==> src/rtl/lsu_pkg.sv <==
// Shared load/store unit definitions: access-size encodings, FSM state type, byte-enable width.
// The ACCESS2 state only exists when LSU_MISALIGN_SPLIT_EN is defined.
package lsu_pkg;

    localparam int unsigned BE_W = 4;

    localparam logic [1:0] MODE_BYTE = 2'b00;
    localparam logic [1:0] MODE_HALF = 2'b01;
    localparam logic [1:0] MODE_WORD = 2'b10;
    localparam logic [1:0] MODE_ILL  = 2'b11;

    typedef enum logic [1:0] {
        ST_IDLE    = 2'd0,
        ST_ACCESS  = 2'd1,
        ST_RESP    = 2'd2
`ifdef LSU_MISALIGN_SPLIT_EN
        , ST_ACCESS2 = 2'd3
`endif
    } lsu_state_e;

    // Unshifted byte-enable pattern for an access size
    function automatic logic [BE_W-1:0] size_mask(input logic [1:0] mode);
        case (mode)
            MODE_BYTE: size_mask = 4'b0001;
            MODE_HALF: size_mask = 4'b0011;
            default:   size_mask = 4'b1111;
        endcase
    endfunction

endpackage

==> src/rtl/lsu_load_align.sv <==
// Combinational load lane extraction and sign/zero extension.
// lo_word holds the word at floor(addr); hi_word the following word (only matters for split accesses).
module lsu_load_align
    import lsu_pkg::*;
#(
    parameter int unsigned WIDTH = 32
) (
    input  logic [WIDTH-1:0] lo_word,
    input  logic [WIDTH-1:0] hi_word,
    input  logic [1:0]       offset,
    input  logic [1:0]       mode,
    input  logic             is_unsigned,
    output logic [WIDTH-1:0] data_c
);

    logic [WIDTH-1:0] window;

    // Shift the addressed bytes down to bit 0, then extend per access size
    always_comb begin
        window = WIDTH'({hi_word, lo_word} >> {offset, 3'b000});
        case (mode)
            MODE_BYTE: data_c = {{(WIDTH-8){~is_unsigned & window[7]}}, window[7:0]};
            MODE_HALF: data_c = {{(WIDTH-16){~is_unsigned & window[15]}}, window[15:0]};
            default:   data_c = window;
        endcase
    end

endmodule

==> src/rtl/load_store_unit.sv <==
// Load/store unit: one core request at a time, translated to word-aligned memory beats.
// Define LSU_MISALIGN_SPLIT_EN to split word-crossing misaligned accesses into two beats;
// otherwise misaligned accesses complete immediately with an error.
module load_store_unit
    import lsu_pkg::*;
#(
    parameter int unsigned WIDTH  = 32,
    parameter int unsigned ADDR_W = 17
) (
    input  logic              clk,
    input  logic              rst,
    input  logic              req_valid,
    output logic              req_ready,
    input  logic              req_we,
    input  logic [1:0]        address_mode,
    input  logic              req_unsigned,
    input  logic [WIDTH-1:0]  req_addr,
    input  logic [WIDTH-1:0]  req_wdata,
    output logic              rsp_valid,
    output logic [WIDTH-1:0]  rsp_rdata,
    output logic              rsp_err,
    output logic              mem_req,
    output logic              mem_we,
    output logic [ADDR_W-1:0] mem_addr,
    output logic [BE_W-1:0]   mem_be,
    output logic [WIDTH-1:0]  mem_wdata,
    input  logic              mem_ack,
    input  logic [WIDTH-1:0]  mem_rdata
);

    lsu_state_e        state_q, state_d;
    logic              req_ready_q, req_ready_d;
    logic              mem_req_q, mem_req_d;
    logic              mem_we_q, mem_we_d;
    logic [ADDR_W-1:0] mem_addr_q, mem_addr_d;
    logic [BE_W-1:0]   mem_be_q, mem_be_d;
    logic [WIDTH-1:0]  mem_wdata_q, mem_wdata_d;
    logic              rsp_valid_q, rsp_valid_d;
    logic              rsp_err_q, rsp_err_d;
    logic [WIDTH-1:0]  rsp_rdata_q, rsp_rdata_d;
    logic              op_we_q, op_we_d;
    logic [1:0]        mode_q, mode_d;
    logic              uns_q, uns_d;
    logic [1:0]        off_q, off_d;
`ifdef LSU_MISALIGN_SPLIT_EN
    logic [BE_W-1:0]   be_hi_q, be_hi_d;
    logic [WIDTH-1:0]  beat1_q, beat1_d;
    logic [BE_W-1:0]   be_hi;
`endif

    logic [1:0]        size_m1;
    logic [WIDTH:0]    end_addr;
    logic              out_of_range;
    logic              misaligned;
    logic [BE_W-1:0]   be_lo;
    logic [WIDTH-1:0]  wdata_rep;
    logic [WIDTH-1:0]  wdata_lane;
    logic [WIDTH-1:0]  align_lo;
    logic [WIDTH-1:0]  load_data_c;
    logic              finish;

    // Decode the incoming request: range, alignment, byte enables and lane-placed store data
    always_comb begin
        case (address_mode)
            MODE_BYTE: size_m1 = 2'd0;
            MODE_HALF: size_m1 = 2'd1;
            default:   size_m1 = 2'd3;
        endcase
        end_addr     = {1'b0, req_addr} + (WIDTH+1)'(size_m1);
        out_of_range = |end_addr[WIDTH:ADDR_W];
        misaligned   = ((address_mode == MODE_HALF) && req_addr[0]) ||
                       ((address_mode == MODE_WORD) && (req_addr[1:0] != 2'b00));
        be_lo        = BE_W'(size_mask(address_mode) << req_addr[1:0]);
`ifdef LSU_MISALIGN_SPLIT_EN
        be_hi        = BE_W'(({{BE_W{1'b0}}, size_mask(address_mode)} << req_addr[1:0]) >> BE_W);
`endif
        case (address_mode)
            MODE_BYTE: wdata_rep = {(WIDTH/8){req_wdata[7:0]}};
            MODE_HALF: wdata_rep = {(WIDTH/16){req_wdata[15:0]}};
            default:   wdata_rep = req_wdata;
        endcase
        // Rotate so data byte 0 lands on lane addr[1:0]; wrapped bytes serve a second beat
        wdata_lane   = WIDTH'(({wdata_rep, wdata_rep} << {req_addr[1:0], 3'b000}) >> WIDTH);
    end

    // First-beat word is buffered when a split load is completing
    always_comb begin
`ifdef LSU_MISALIGN_SPLIT_EN
        align_lo = (state_q == ST_ACCESS2) ? beat1_q : mem_rdata;
`else
        align_lo = mem_rdata;
`endif
    end

    lsu_load_align #(.WIDTH(WIDTH)) u_load_align (
        .lo_word     (align_lo),
        .hi_word     (mem_rdata),
        .offset      (off_q),
        .mode        (mode_q),
        .is_unsigned (uns_q),
        .data_c      (load_data_c)
    );

    // Next-state and registered-output logic
    always_comb begin
        state_d     = state_q;
        mem_req_d   = mem_req_q;
        mem_we_d    = mem_we_q;
        mem_addr_d  = mem_addr_q;
        mem_be_d    = mem_be_q;
        mem_wdata_d = mem_wdata_q;
        rsp_valid_d = 1'b0;
        rsp_err_d   = 1'b0;
        rsp_rdata_d = '0;
        op_we_d     = op_we_q;
        mode_d      = mode_q;
        uns_d       = uns_q;
        off_d       = off_q;
`ifdef LSU_MISALIGN_SPLIT_EN
        be_hi_d     = be_hi_q;
        beat1_d     = beat1_q;
`endif
        finish      = 1'b0;

        case (state_q)
            ST_IDLE: begin
                if (req_valid && req_ready_q) begin
                    op_we_d = req_we;
                    mode_d  = address_mode;
                    uns_d   = req_unsigned;
                    off_d   = req_addr[1:0];
`ifdef LSU_MISALIGN_SPLIT_EN
                    be_hi_d = be_hi;
                    if ((address_mode == MODE_ILL) || out_of_range) begin
`else
                    if ((address_mode == MODE_ILL) || out_of_range || misaligned) begin
`endif
                        state_d     = ST_RESP;
                        rsp_valid_d = 1'b1;
                        rsp_err_d   = 1'b1;
                    end else begin
                        state_d     = ST_ACCESS;
                        mem_req_d   = 1'b1;
                        mem_we_d    = req_we;
                        mem_addr_d  = {req_addr[ADDR_W-1:2], 2'b00};
                        mem_be_d    = be_lo;
                        mem_wdata_d = wdata_lane;
                    end
                end
            end
            ST_ACCESS: begin
                if (mem_ack) begin
`ifdef LSU_MISALIGN_SPLIT_EN
                    // Only word-crossing accesses need a second beat
                    if (be_hi_q != '0) begin
                        state_d    = ST_ACCESS2;
                        beat1_d    = mem_rdata;
                        mem_addr_d = mem_addr_q + ADDR_W'(BE_W);
                        mem_be_d   = be_hi_q;
                    end else begin
                        finish = 1'b1;
                    end
`else
                    finish = 1'b1;
`endif
                end
            end
`ifdef LSU_MISALIGN_SPLIT_EN
            ST_ACCESS2: begin
                if (mem_ack) begin
                    finish = 1'b1;
                end
            end
`endif
            ST_RESP: begin
                state_d = ST_IDLE;
            end
            default: begin
                state_d = ST_IDLE;
            end
        endcase

        if (finish) begin
            state_d     = ST_RESP;
            mem_req_d   = 1'b0;
            mem_we_d    = 1'b0;
            mem_be_d    = '0;
            rsp_valid_d = 1'b1;
            rsp_rdata_d = op_we_q ? '0 : load_data_c;
        end
    end

    // Ready is registered from the next state so it is high exactly while in IDLE
    assign req_ready_d = (state_d == ST_IDLE);

    // State and output registers; reset abandons any transaction in flight
    always_ff @(posedge clk or posedge rst) begin
        if (rst) begin
            state_q     <= ST_IDLE;
            req_ready_q <= 1'b1;
            mem_req_q   <= 1'b0;
            mem_we_q    <= 1'b0;
            mem_addr_q  <= '0;
            mem_be_q    <= '0;
            mem_wdata_q <= '0;
            rsp_valid_q <= 1'b0;
            rsp_err_q   <= 1'b0;
            rsp_rdata_q <= '0;
            op_we_q     <= 1'b0;
            mode_q      <= MODE_BYTE;
            uns_q       <= 1'b0;
            off_q       <= 2'b00;
`ifdef LSU_MISALIGN_SPLIT_EN
            be_hi_q     <= '0;
            beat1_q     <= '0;
`endif
        end else begin
            state_q     <= state_d;
            req_ready_q <= req_ready_d;
            mem_req_q   <= mem_req_d;
            mem_we_q    <= mem_we_d;
            mem_addr_q  <= mem_addr_d;
            mem_be_q    <= mem_be_d;
            mem_wdata_q <= mem_wdata_d;
            rsp_valid_q <= rsp_valid_d;
            rsp_err_q   <= rsp_err_d;
            rsp_rdata_q <= rsp_rdata_d;
            op_we_q     <= op_we_d;
            mode_q      <= mode_d;
            uns_q       <= uns_d;
            off_q       <= off_d;
`ifdef LSU_MISALIGN_SPLIT_EN
            be_hi_q     <= be_hi_d;
            beat1_q     <= beat1_d;
`endif
        end
    end

    assign req_ready = req_ready_q;
    assign mem_req   = mem_req_q;
    assign mem_we    = mem_we_q;
    assign mem_addr  = mem_addr_q;
    assign mem_be    = mem_be_q;
    assign mem_wdata = mem_wdata_q;
    assign rsp_valid = rsp_valid_q;
    assign rsp_err   = rsp_err_q;
    assign rsp_rdata = rsp_rdata_q;

endmodule

==> config.mk <==
export PLATFORM = asap7
export DESIGN_NAME = load_store_unit
export DESIGN_NICKNAME = d
export VERILOG_FILES = /design/src/rtl/lsu_pkg.sv /design/src/rtl/lsu_load_align.sv /design/src/rtl/load_store_unit.sv
export SDC_FILE = /design/constraint.sdc
export NUM_CORES = 1
export LEC_CHECK = 0
export BUFFER_PORTS_ARGS = -buffer_cell BUFx2_ASAP7_75t_R
export CAP_MARGIN = 20
export CORE_AREA = 1 1 17.1 17.3
export CORNER = BC
export DETAILED_ROUTE_END_ITERATION = 8
export DIE_AREA = 0 0 18.1 18.3
export HOLD_SLACK_MARGIN = 6.0
export PLACE_DENSITY = 0.71
export SLEW_MARGIN = 30
export SYNTH_ARGS = -nofsm -noshare
export SYNTH_HDL_FRONTEND = slang
export SYNTH_HIERARCHICAL = 1
export SYNTH_MINIMUM_KEEP_SIZE = 0
export SYNTH_SLANG_ARGS = --single-unit
==> constraint.sdc <==
# times in ps, capacitances in fF
create_clock -name clk -period 400 [get_ports clk]
set_clock_uncertainty 5 [all_clocks]
set_input_delay 60 -clock clk [delete_from_list [all_inputs] [get_ports clk]]
set_output_delay 60 -clock clk [all_outputs]
set_load 2 [all_outputs]
==> results.cfg, run 1 <==
[sta]
hold_violations = 0
finalCriticalPeriod_ps = 293.4
worst_pin_slew_ps = 202.3
rsz0062_at_grt = no
clock.fmax_mhz = 3409
tns_ps = 0
slew_headroom = 0.3677
slew_violations = 0
setup_viol = 0
period_share = 0.7334
finalWorstSetupSlack_ps = 106.6

[setup_path]
max_stage_delay_ps = 32
startpoint_type = primary input
crit_chain = BUFx2 -> BUFx3 -> AO22x2 -> AND4x1 -> AND3x1 -> OR2x2 -> BUFx6f -> AO31x2 -> OA21x2
path_buf_inv = 3
required_ps = 432
cp_top_family = compound AO/OA/AOI/OAI gates
crit_type = primary input to flop
crit_cells = 9
cpMaxStageDelayCell = AO22x2
worst_setup_path_end_kind = flop
path_max_fanout = 52
arrival_ps = 325
rr_worst_depth = 7

[layout]
drive_above_1_share = 0.4142
finalNetCount = 1265
final.fill_count = 1488
diodes = 0
fin_cells = 1286
utilization = 0.5112
areaGrowthSynthToFinish_pct = 16.39

[power]
power.internal_mw = 0.5259
p_total_mw = 0.8944
combPwrFrac = 0.475
vdd_drop_max_v = 0.002550
p_per_area_nw_per_um2 = 6735
p_leak_nw = 73.47
seqPwrFrac = 0.269
p_switching_mw = 0.3684
p_clk_frac = 0.256
swShare = 0.4119

[detailed_routing]
top_layer = M5
drt_wl_total_um = 2723
m4_length_um = 272
route.m3.wl_um = 1272
dr.first_iter.drc_count = 292
wire_per_inst_um = 2.117
wl_m2_um = 1040
num_vias = 9198
drtAntennaViolNets = 0
via_per_inst = 7.152
dr.pass1.iters = 4
drcViolationCount = 0

[die]
dieWidth_um = 18.10
dieArea_um2 = 331.2
num_io_pins = 194
core.rowCount = 60
start_util = 0.4392
die_y_um = 18.30
coreArea_um2 = 259.8

[clocking]
cts.sinks = 95
cts.clk_slew.worst_paths_ps = 23
cts_setup_buffers = 0
clk_latency_ps = 50
cts_resized = 0
cts_made_buffers = 9
cts_buffer_depth = 2
cts_root_buffer = BUFx4
cts_tree = done
postCtsHoldBufs = 0
cts_max_level = 3

[global_routing]
grt_overflow = 0
grt_pass1_vias = 8262
grt_pass1_wl_um = 4240
grt_usage = 0.09821
grt_max_degree = 72

[worst_hold_path]
hold_path_class = primary input to asynchronous set/reset pin

[yosys]
syn_area_um2 = 114.1
yosys.area.top_type = DFFASRHQNx1
avgSynthCellArea_um2 = 0.1231
ys.flop_type = DFFASRHQNx1
synth_area_leaders = DFFASRHQNx1 (32%), OA21x2 (7.1%), AO31x2 (6.5%), AO21x1 (5.9%), INVx1 (5.9%)
ys_warn_count = 33
ys_seq_area_frac = 0.3156
syn_inst = 927
synth_most_common_cell = INVx1
synth-seq-cells = 95
ys_types = 38
async_flop_share = 1.000
yosys.area.top_type_share = 0.3156
ys_top_cells_by_count = INVx1 (153), DFFASRHQNx1 (95), OA21x2 (79)

[run]
timing.max_cap.violations = 0

[place]
dp_hpwl_um = 2025
io_buffers = 191
gp_congestion = 0.5683
placed_cells = 1270
dp_slack_ps = 65.22

[status]
status = completed
## power by group through the flow
| stage | clock network (mW) | registers (mW) | logic [mW] |
|---|---|---|---|
| final | 0.229 | 0.240 | 0.425 |
| after global routing | 0.241 | 0.241 | 0.443 |
| after CTS | 0.231 | 0.240 | 0.422 |
| after detailed placement | 0 | 0.248 | 0.421 |
| after global placement | 0 | 0.248 | 0.420 |
| after floorplan | 0 | 0.241 | 0.382 |
## per-layer routing
layer / global-route usage / vias to the layer above
M5: 0.03505 / 0
M4: 0.02980 / 133
M7: 0 / -
M6: 0 / 0
M3: 0.1838 / 556
M2: 0.2361 / 5004
M1: - / 3505
## final timing paths
kind,end,slack [ps],from
worst max-delay path,mem_wdata[7]$_DFFE_PP0P_,107,req_addr[0]
worst min-delay path,rsp_rdata[10]$_DFF_PP0_,11,rst
worst max register to register,rsp_rdata[14]$_DFF_PP0_,115,off_q[1]$_DFFE_PP0P_
worst min register to register,mem_addr[4]$_DFFE_PP0P_,35,mem_addr[4]$_DFFE_PP0P_
max in group asynchronous,mem_addr[15]$_DFFE_PP0P_,293,rst
min in group clk,op_we_q$_DFFE_PP0P_,18,req_we
## registers in the layout (all words and copies together) (netlist names)
name and count:
mem_we 1, req_ready 1, state_q 1, mode_q 2, mem_req 1, uns_q 1
rsp_valid 1, mem_wdata 32, off_q 2, rsp_err 1, op_we_q 1, mem_addr 15
mem_be 4, rsp_rdata 32
## stage by stage
step / hold WS [ps] / area (µm²)
finish: 11.44 / 132.8
global route: 9.876 / 132.8
CTS: 9.742 / 132.8
detailed placement: 34.79 / 130.8
global placement: 34.42 / 130.8
floorplan: 33.05 / 118.3
## layout make-up
cell class	count	area, µm²	share of cell area
Clock buffer	11	1.385	0.01043
Clock inverter	5	0.6561	0.004940
Inverter	154	6.780	0.05105
Multi-Input combinational cell	597	64.68	0.4870
Sequential cell	95	36.01	0.2712
Tap cell	120	3.499	0.02635
Tie cell	97	4.243	0.03195
Timing Repair Buffer	207	15.56	0.1171
## logic make-up (layout without fill, tap and decap cells)
| group | Yosys count | count (layout) | share of synthesized area |
|---|---|---|---|
| AOI/OAI and AO/OA | 308 | 308 | 0.3312 |
| and+or+nand+nor | 289 | 289 | 0.2345 |
| buffers and inverters | 233 | 377 | 0.1179 |
| DFF | 95 | 95 | 0.3156 |
| other | 2 | 97 | 0.0007667 |
## cells in the final DEF (no fill, tap or decap), drive strengths merged, types with 5 or more instances in the layout
cell type and n:
INV 158, OAI22 6, OAI21 12, AOI211 19
AND4 28, OR4 5, AO21 78, NOR2 20
AND2 71, OR2 18, DFFASRHQN 95, NAND2 65
OA21 79, AND3 38, BUF 218, AOI21 29
OR3 32, AO31 32, OA211 43, TIEHI 95
AND5 6
Note: power is estimated with default switching activity, not from simulation.
==> run 2, diff against run 1 <==
PLACE_DENSITY = 0.74   (was 0.71)
clock period = 264 ps   (was 400 ps; I/O delays follow)
==> run 2 against run 1 <==
  * Largest power group unchanged
  * Cell count rose by 4.4%
  * Critical path depth fell by 2
  * Largest cell class unchanged
  * Via count rose by 1.0%
  * Critical endpoint is now rsp_rdata[8]$_DFF_PP0_
==> results.cfg, run 2 (synthesis results as in run 1) <==
[power]
p_total_mw = 1.365
p_per_area_nw_per_um2 = 9850
p_leak_nw = 79.02
vdd_drop_max_v = 0.003747

[layout]
diodes = 0
drive_above_1_share = 0.4415
areaGrowthSynthToFinish_pct = 21.45
fin_area_um2 = 138.6
final_common_cell = BUFx2
final.fill_count = 1408
fin_cells = 1343
finalNetCount = 1323
final_cell_mix = BUFx2 (194), INVx1 (151), DFFASRHQNx1 (95), TIEHIx1 (95), OA21x2 (79)

[setup_path]
arrival_ps = 263
crit_type = flop to flop
cp_top_family = simple AND/OR/NAND/NOR gates
path_buf_inv = 2
cpMaxStageDelayCell = DFFASRHQNx1
startpoint_type = flop
crit_chain = INVx2 -> BUFx3 -> NAND2x1 -> OA211x2 -> OR3x1 -> NAND2x2 -> AND3x1
worst_setup_path_end_kind = flop
max_stage_delay_ps = 51
path_max_fanout = 35
required_ps = 294

[sta]
hold_violations = 0
rsz0062_at_grt = no
clock.fmax_mhz = 4308
slew_violations = 0
holdWs_ps = 7.141
finalCriticalPeriod_ps = 232.1
slew_headroom = 0.5379
worst_pin_slew_ps = 147.9
setup_viol = 0
period_share = 0.8793

[die]
dieWidth_um = 18.10
die_y_um = 18.30
dieArea_um2 = 331.2
coreArea_um2 = 259.8
core.rowCount = 60
start_util = 0.4392
num_io_pins = 194

[place]
dpl_cell_area_um2 = 136.4
gp_congestion = 0.5914
placed_cells = 1325
io_buffers = 191
dp_hpwl_um = 2200

[clocking]
cts.sinks = 95
cts_resized = 0
cts_setup_buffers = 0
cts_tree = done
cts.clk_slew.worst_paths_ps = 22
cts_max_level = 3
clk_latency_ps = 50
cts_root_buffer = BUFx4
cts_buffer_depth = 2
cts_made_buffers = 9

[detailed_routing]
dr.pass1.iters = 4
drt_wl_total_um = 2708
drtAntennaViolNets = 0
via_per_inst = 6.920
dr.first_iter.drc_count = 247
wire_per_inst_um = 2.016
drcViolationCount = 0
num_vias = 9293

[global_routing]
grt_usage = 0.09782
grt_pass1_vias = 8310
grt_max_degree = 47
grt_overflow = 0
grt_pass1_wl_um = 4206

[run]
timing.max_cap.violations = 0

[status]
status = completed

[worst_hold_path]
hold_path_class = primary input to asynchronous set/reset pin
run 2: path summary, 6_finish.rpt:
kind	startpoint	to	slack (ps)	cells past startpoint
min in group clk	req_addr[12]	mem_addr[12]$_DFFE_PP0P_	10	4
setup reg to reg	off_q[1]$_DFFE_PP0P_	rsp_rdata[8]$_DFF_PP0_	32	7
hold / removal	rst	mem_wdata[8]$_DFFE_PP0P_	7	2
setup / recovery	off_q[1]$_DFFE_PP0P_	rsp_rdata[8]$_DFF_PP0_	32	7
hold reg to reg	mem_addr[11]$_DFFE_PP0P_	mem_addr[11]$_DFFE_PP0P_	35	1
max in group asynchronous	rst	mem_wdata[17]$_DFFE_PP0P_	168	3
run 2: routing by layer:
| layer | global-route usage | vias to the layer above | wire [µm] |
|---|---|---|---|
| M2 | 0.2251 | 4922 | 962 |
| M1 | - | 3620 | - |
| M5 | 0.03336 | 0 | 141 |
| M4 | 0.02741 | 155 | 290 |
| M6 | 0 | 0 | 0 |
| M7 | 0 | - | 0 |
| M3 | 0.1937 | 596 | 1313 |
run 2: report_power, final:
group          internal (mW)  switching, mW  total (mW)  leakage [nW]
Clock                  0.138          0.196       0.334          1.41
Sequential             0.347        0.00434       0.351          10.1
Combinational          0.320          0.360       0.680          67.5
run 2: stage by stage:
stage | util | TNS (ps) | worst slack, ps
4_1_cts | 0.5334 | 0 | 35.31
5_1_grt | 0.5334 | 0 | 24.47
2_1_floorplan | - | 0 | 1.522
6_report | 0.5334 | 0 | 31.87
3_3_place_gp | 0.5250 | -181.9 | -5.724
3_5_place_dp | 0.5250 | -282.2 | -8.720
run 2: worst reg2reg max path, stage delays in order, from the launching register on:
cell	delay [ps]
DFFASRHQNx1	51
INVx2	20
BUFx3	40
NAND2x1	18
OA211x2	27
OR3x1	27
NAND2x2	10
AND3x1	20
run 2: final cells by class:
cell class                      count  area (µm²)  area share
Tie cell                           97       4.243     0.03062
Timing Repair Buffer              265       21.40      0.1544
Sequential cell                    95       36.01      0.2599
Multi-Input combinational cell    597       64.68      0.4667
Clock inverter                      4      0.6415    0.004629
Inverter                          154       6.780     0.04892
Clock buffer                       11       1.327    0.009574
Tap cell                          120       3.499     0.02525
run 2: what timing repair did:
item | CTS | global route
hold buffers | 3 | 0
endpoints found under the setup margin | 0 | 0
hold endpoints to repair | 3 | 0
==> run 3, diff against run 2 <==
CORE_AREA = 1 1 16.4 16.6   (was 1 1 17.1 17.3)
DIE_AREA = 0 0 17.4 17.6   (was 0 0 18.1 18.3)
PLACE_DENSITY = 0.75   (was 0.74)
SYNTH_HIERARCHICAL = default   (was 1)
SYNTH_MINIMUM_KEEP_SIZE = default   (was 0)
==> run 3 against run 2 <==
  * Non-clock buffer count decreased by 2
  * Synthesized area is 8.4% lower
  * Wire length decreased by 13%
  * Cell count decreased by 3.3%
  * Sequential power is 23% higher
  * Setup slack got worse by 21 ps
  * Core utilization up 1.3 points
  * Total power down 5.1%
  * Design area shrank 6.9%
  * Register-to-register slack about the same
  * Synthesized cell count fell by 5.6%
==> results.cfg, run 3 <==
[status]
status = completed

[layout]
final.fill_count = 1313
diodes = 0
areaGrowthSynthToFinish_pct = 23.53
register_area_um2 = 36.01
fin_cells = 1299
final_cell_mix = BUFx2 (196), INVx1 (155), DFFASRHQNx1 (95), TIEHIx1 (95), AO21x1 (80)
finalNetCount = 1285
final_common_cell = BUFx2
utilization = 0.5468
drive_above_1_share = 0.4084
multi_input_area_um2 = 56.34

[setup_path]
crit_type = primary input to flop
crit_chain = BUFx2 -> BUFx2 -> AND3x1 -> AND2x2 -> AND3x1 -> BUFx3 -> AND2x4 -> AOI211x1 -> OA211x2 -> BUFx6f -> OA211x2 -> AOI21x1
cpMaxStageDelayCell = OA211x2
rr_worst_depth = 9
cp_top_family = compound AO/OA/AOI/OAI gates
arrival_ps = 284
max_stage_delay_ps = 36
r2r_slack_ps = 32
startpoint_type = primary input
path_buf_inv = 4
worstReg2RegStart = off_q[0]$_DFFE_PP0P_
r2r_end = rsp_rdata[26]$_DFF_PP0_
path_max_fanout = 34
worst_setup_path_end_kind = flop
required_ps = 294

[yosys]
yosys.area.top_type_share = 0.3447
ys_types = 34
synth_most_common_cell = INVx1
avgSynthCellArea_um2 = 0.1194
async_flop_share = 1.000
synth-seq-cells = 95
syn_inst = 875
ys.flop_type = DFFASRHQNx1
yosys.area.top_type = DFFASRHQNx1
ys_top_cells_by_count = INVx1 (156), DFFASRHQNx1 (95), AND2x2 (80), AO21x1 (80), AOI21x1 (69)
ys_seq_area_frac = 0.3447
synth_area_leaders = DFFASRHQNx1 (34%), AOI21x1 (7.7%), AND2x2 (6.7%), AO21x1 (6.7%), INVx1 (6.5%)
ys_warn_count = 1
syn_area_um2 = 104.5

[run]
timing.max_cap.violations = 0

[sta]
finalCriticalPeriod_ps = 253.3
slew_violations = 0
worst_pin_slew_ps = 156.3
slew_headroom = 0.5114
setup_viol = 0
rsz0062_at_grt = no
clock.fmax_mhz = 3948
period_share = 0.9595
hold_violations = 0
holdWs_ps = 7.772

[detailed_routing]
drt_wl_total_um = 2361
drtAntennaViolNets = 0
dr.first_iter.drc_count = 151
wl_m2_um = 875
via_per_inst = 6.561
drcViolationCount = 0
m4_length_um = 260
route.m3.wl_um = 1135
wire_per_inst_um = 1.818
num_vias = 8523
dr.pass1.iters = 4

[worst_hold_path]
whs_path_depth = 4
hp-start = req_addr[12]
hold_path_class = primary input to flop
min_to = mem_addr[12]$_DFFE_PP0P_

[power]
power.internal_mw = 0.8052
p_clk_frac = 0.243
p_per_area_nw_per_um2 = 10040
vdd_drop_max_v = 0.003296
p_leak_nw = 78.67
p_switching_mw = 0.4906
swShare = 0.3786
combPwrFrac = 0.422
seqPwrFrac = 0.334

[global_routing]
grt_pass1_wl_um = 3715
grt_usage = 0.09265
grt_pass1_vias = 7796
grt_max_degree = 69
grt_overflow = 0

[place]
io_buffers = 191
gp_congestion = 0.5457
dp_hpwl_um = 1915
placed_cells = 1279

[die]
start_util = 0.4427
die_y_um = 17.60
dieWidth_um = 17.40
coreArea_um2 = 236.0
core.rowCount = 57
dieArea_um2 = 306.2
num_io_pins = 194

[clocking]
cts.sinks = 95
cts_tree = done
cts_root_buffer = BUFx4
cts_made_buffers = 9
cts.clk_slew.worst_paths_ps = 23
cts_max_level = 3
cts_buffer_depth = 2
clk_latency_ps = 50
run 3: cell count changes in the layout (fill, tap and decap cells not counted), moves of 10 or more:
cell,change
OA21x2,-27
OR3x1,-29
AO31x2,-31
AND3x1,+15
AOI211x1,-13
AND4x1,-10
AOI21x1,+40
run 3: final cells by class:
class | count | share of cell area
multi-input cells | 559 | 0.4365
flip-flops and latches | 95 | 0.2790
clock inverters | 5 | 0.003728
well taps | 114 | 0.02576
clock buffers | 10 | 0.008925
tie cells | 97 | 0.03287
repair buffers | 263 | 0.1602
inverters | 156 | 0.05298
run 3: power groups by stage:
stage | logic (mW) | clock network (mW) | registers (mW)
after detailed placement | 0.544 | 0 | 0.446
final | 0.547 | 0.316 | 0.433
after CTS | 0.546 | 0.319 | 0.433
after floorplan | 0.444 | 0 | 0.443
after global routing | 0.574 | 0.332 | 0.434
after global placement | 0.540 | 0 | 0.446
run 3: through the flow:
step                      setup slack, ps  area, µm²  power [mW]  TNS [ps]
after global routing                10.97      129.1       1.340         0
after global placement             -25.99      127.1      0.9859     -1141
after detailed placement           -29.14      127.1      0.9903     -1237
after floorplan                    -2.463      108.8      0.8872    -38.02
final                               10.69      129.1       1.296         0
after CTS                           23.46      129.0       1.298         0
run 3: cells by family (layout without fill, tap and decap cells):
logic type,Yosys count,in the layout,share of synthesized area
other cells,2,97,0.0008373
xor+xnor,3,3,0.004605
buf+inv,219,434,0.1158
compound gates,282,282,0.2922
flops,95,95,0.3447
simple gates,274,274,0.2418
run 3: worst register-to-register path: stages (launching register included):
cell and delay [ps]:
DFFASRHQNx1 52, INVx1 25, AO21x1 20, NOR2x1 8, AO21x1 21, NOR2x1 9
AO21x1 13, AND3x1 18, BUFx3 23, OA21x2 27
run 3: metal layers:
layer  vias up  share of wire  track usage
M7           -              0            0
M6           0              0            0
M5           0          0.038      0.02797
M4          94           0.11      0.02595
M3         542           0.48       0.1832
M2        4507           0.37       0.2163
M1        3380              -            -
run 3: repair_timing:
action	4_1_cts	5_1_grt
setup buffers	0	0
endpoints found under the hold margin	8	1
hold buffers	4	1
gates resized for setup	0	0
run 3: worst max-delay path by stage:
stage	slack [ps]	depth (start not counted)	end	from
floorplan	-2	11	mem_be[1]$_DFFE_PP0P_	req_addr[4]
global placement	-26	11	mem_wdata[0]$_DFFE_PP0P_	req_addr[4]
detailed placement	-29	11	mem_wdata[0]$_DFFE_PP0P_	req_addr[4]
CTS	23	11	mem_wdata[1]$_DFFE_PP0P_	req_addr[4]
global route	11	12	mem_wdata[0]$_DFFE_PP0P_	req_addr[10]
finish	11	12	mem_wdata[3]$_DFFE_PP0P_	req_addr[10]
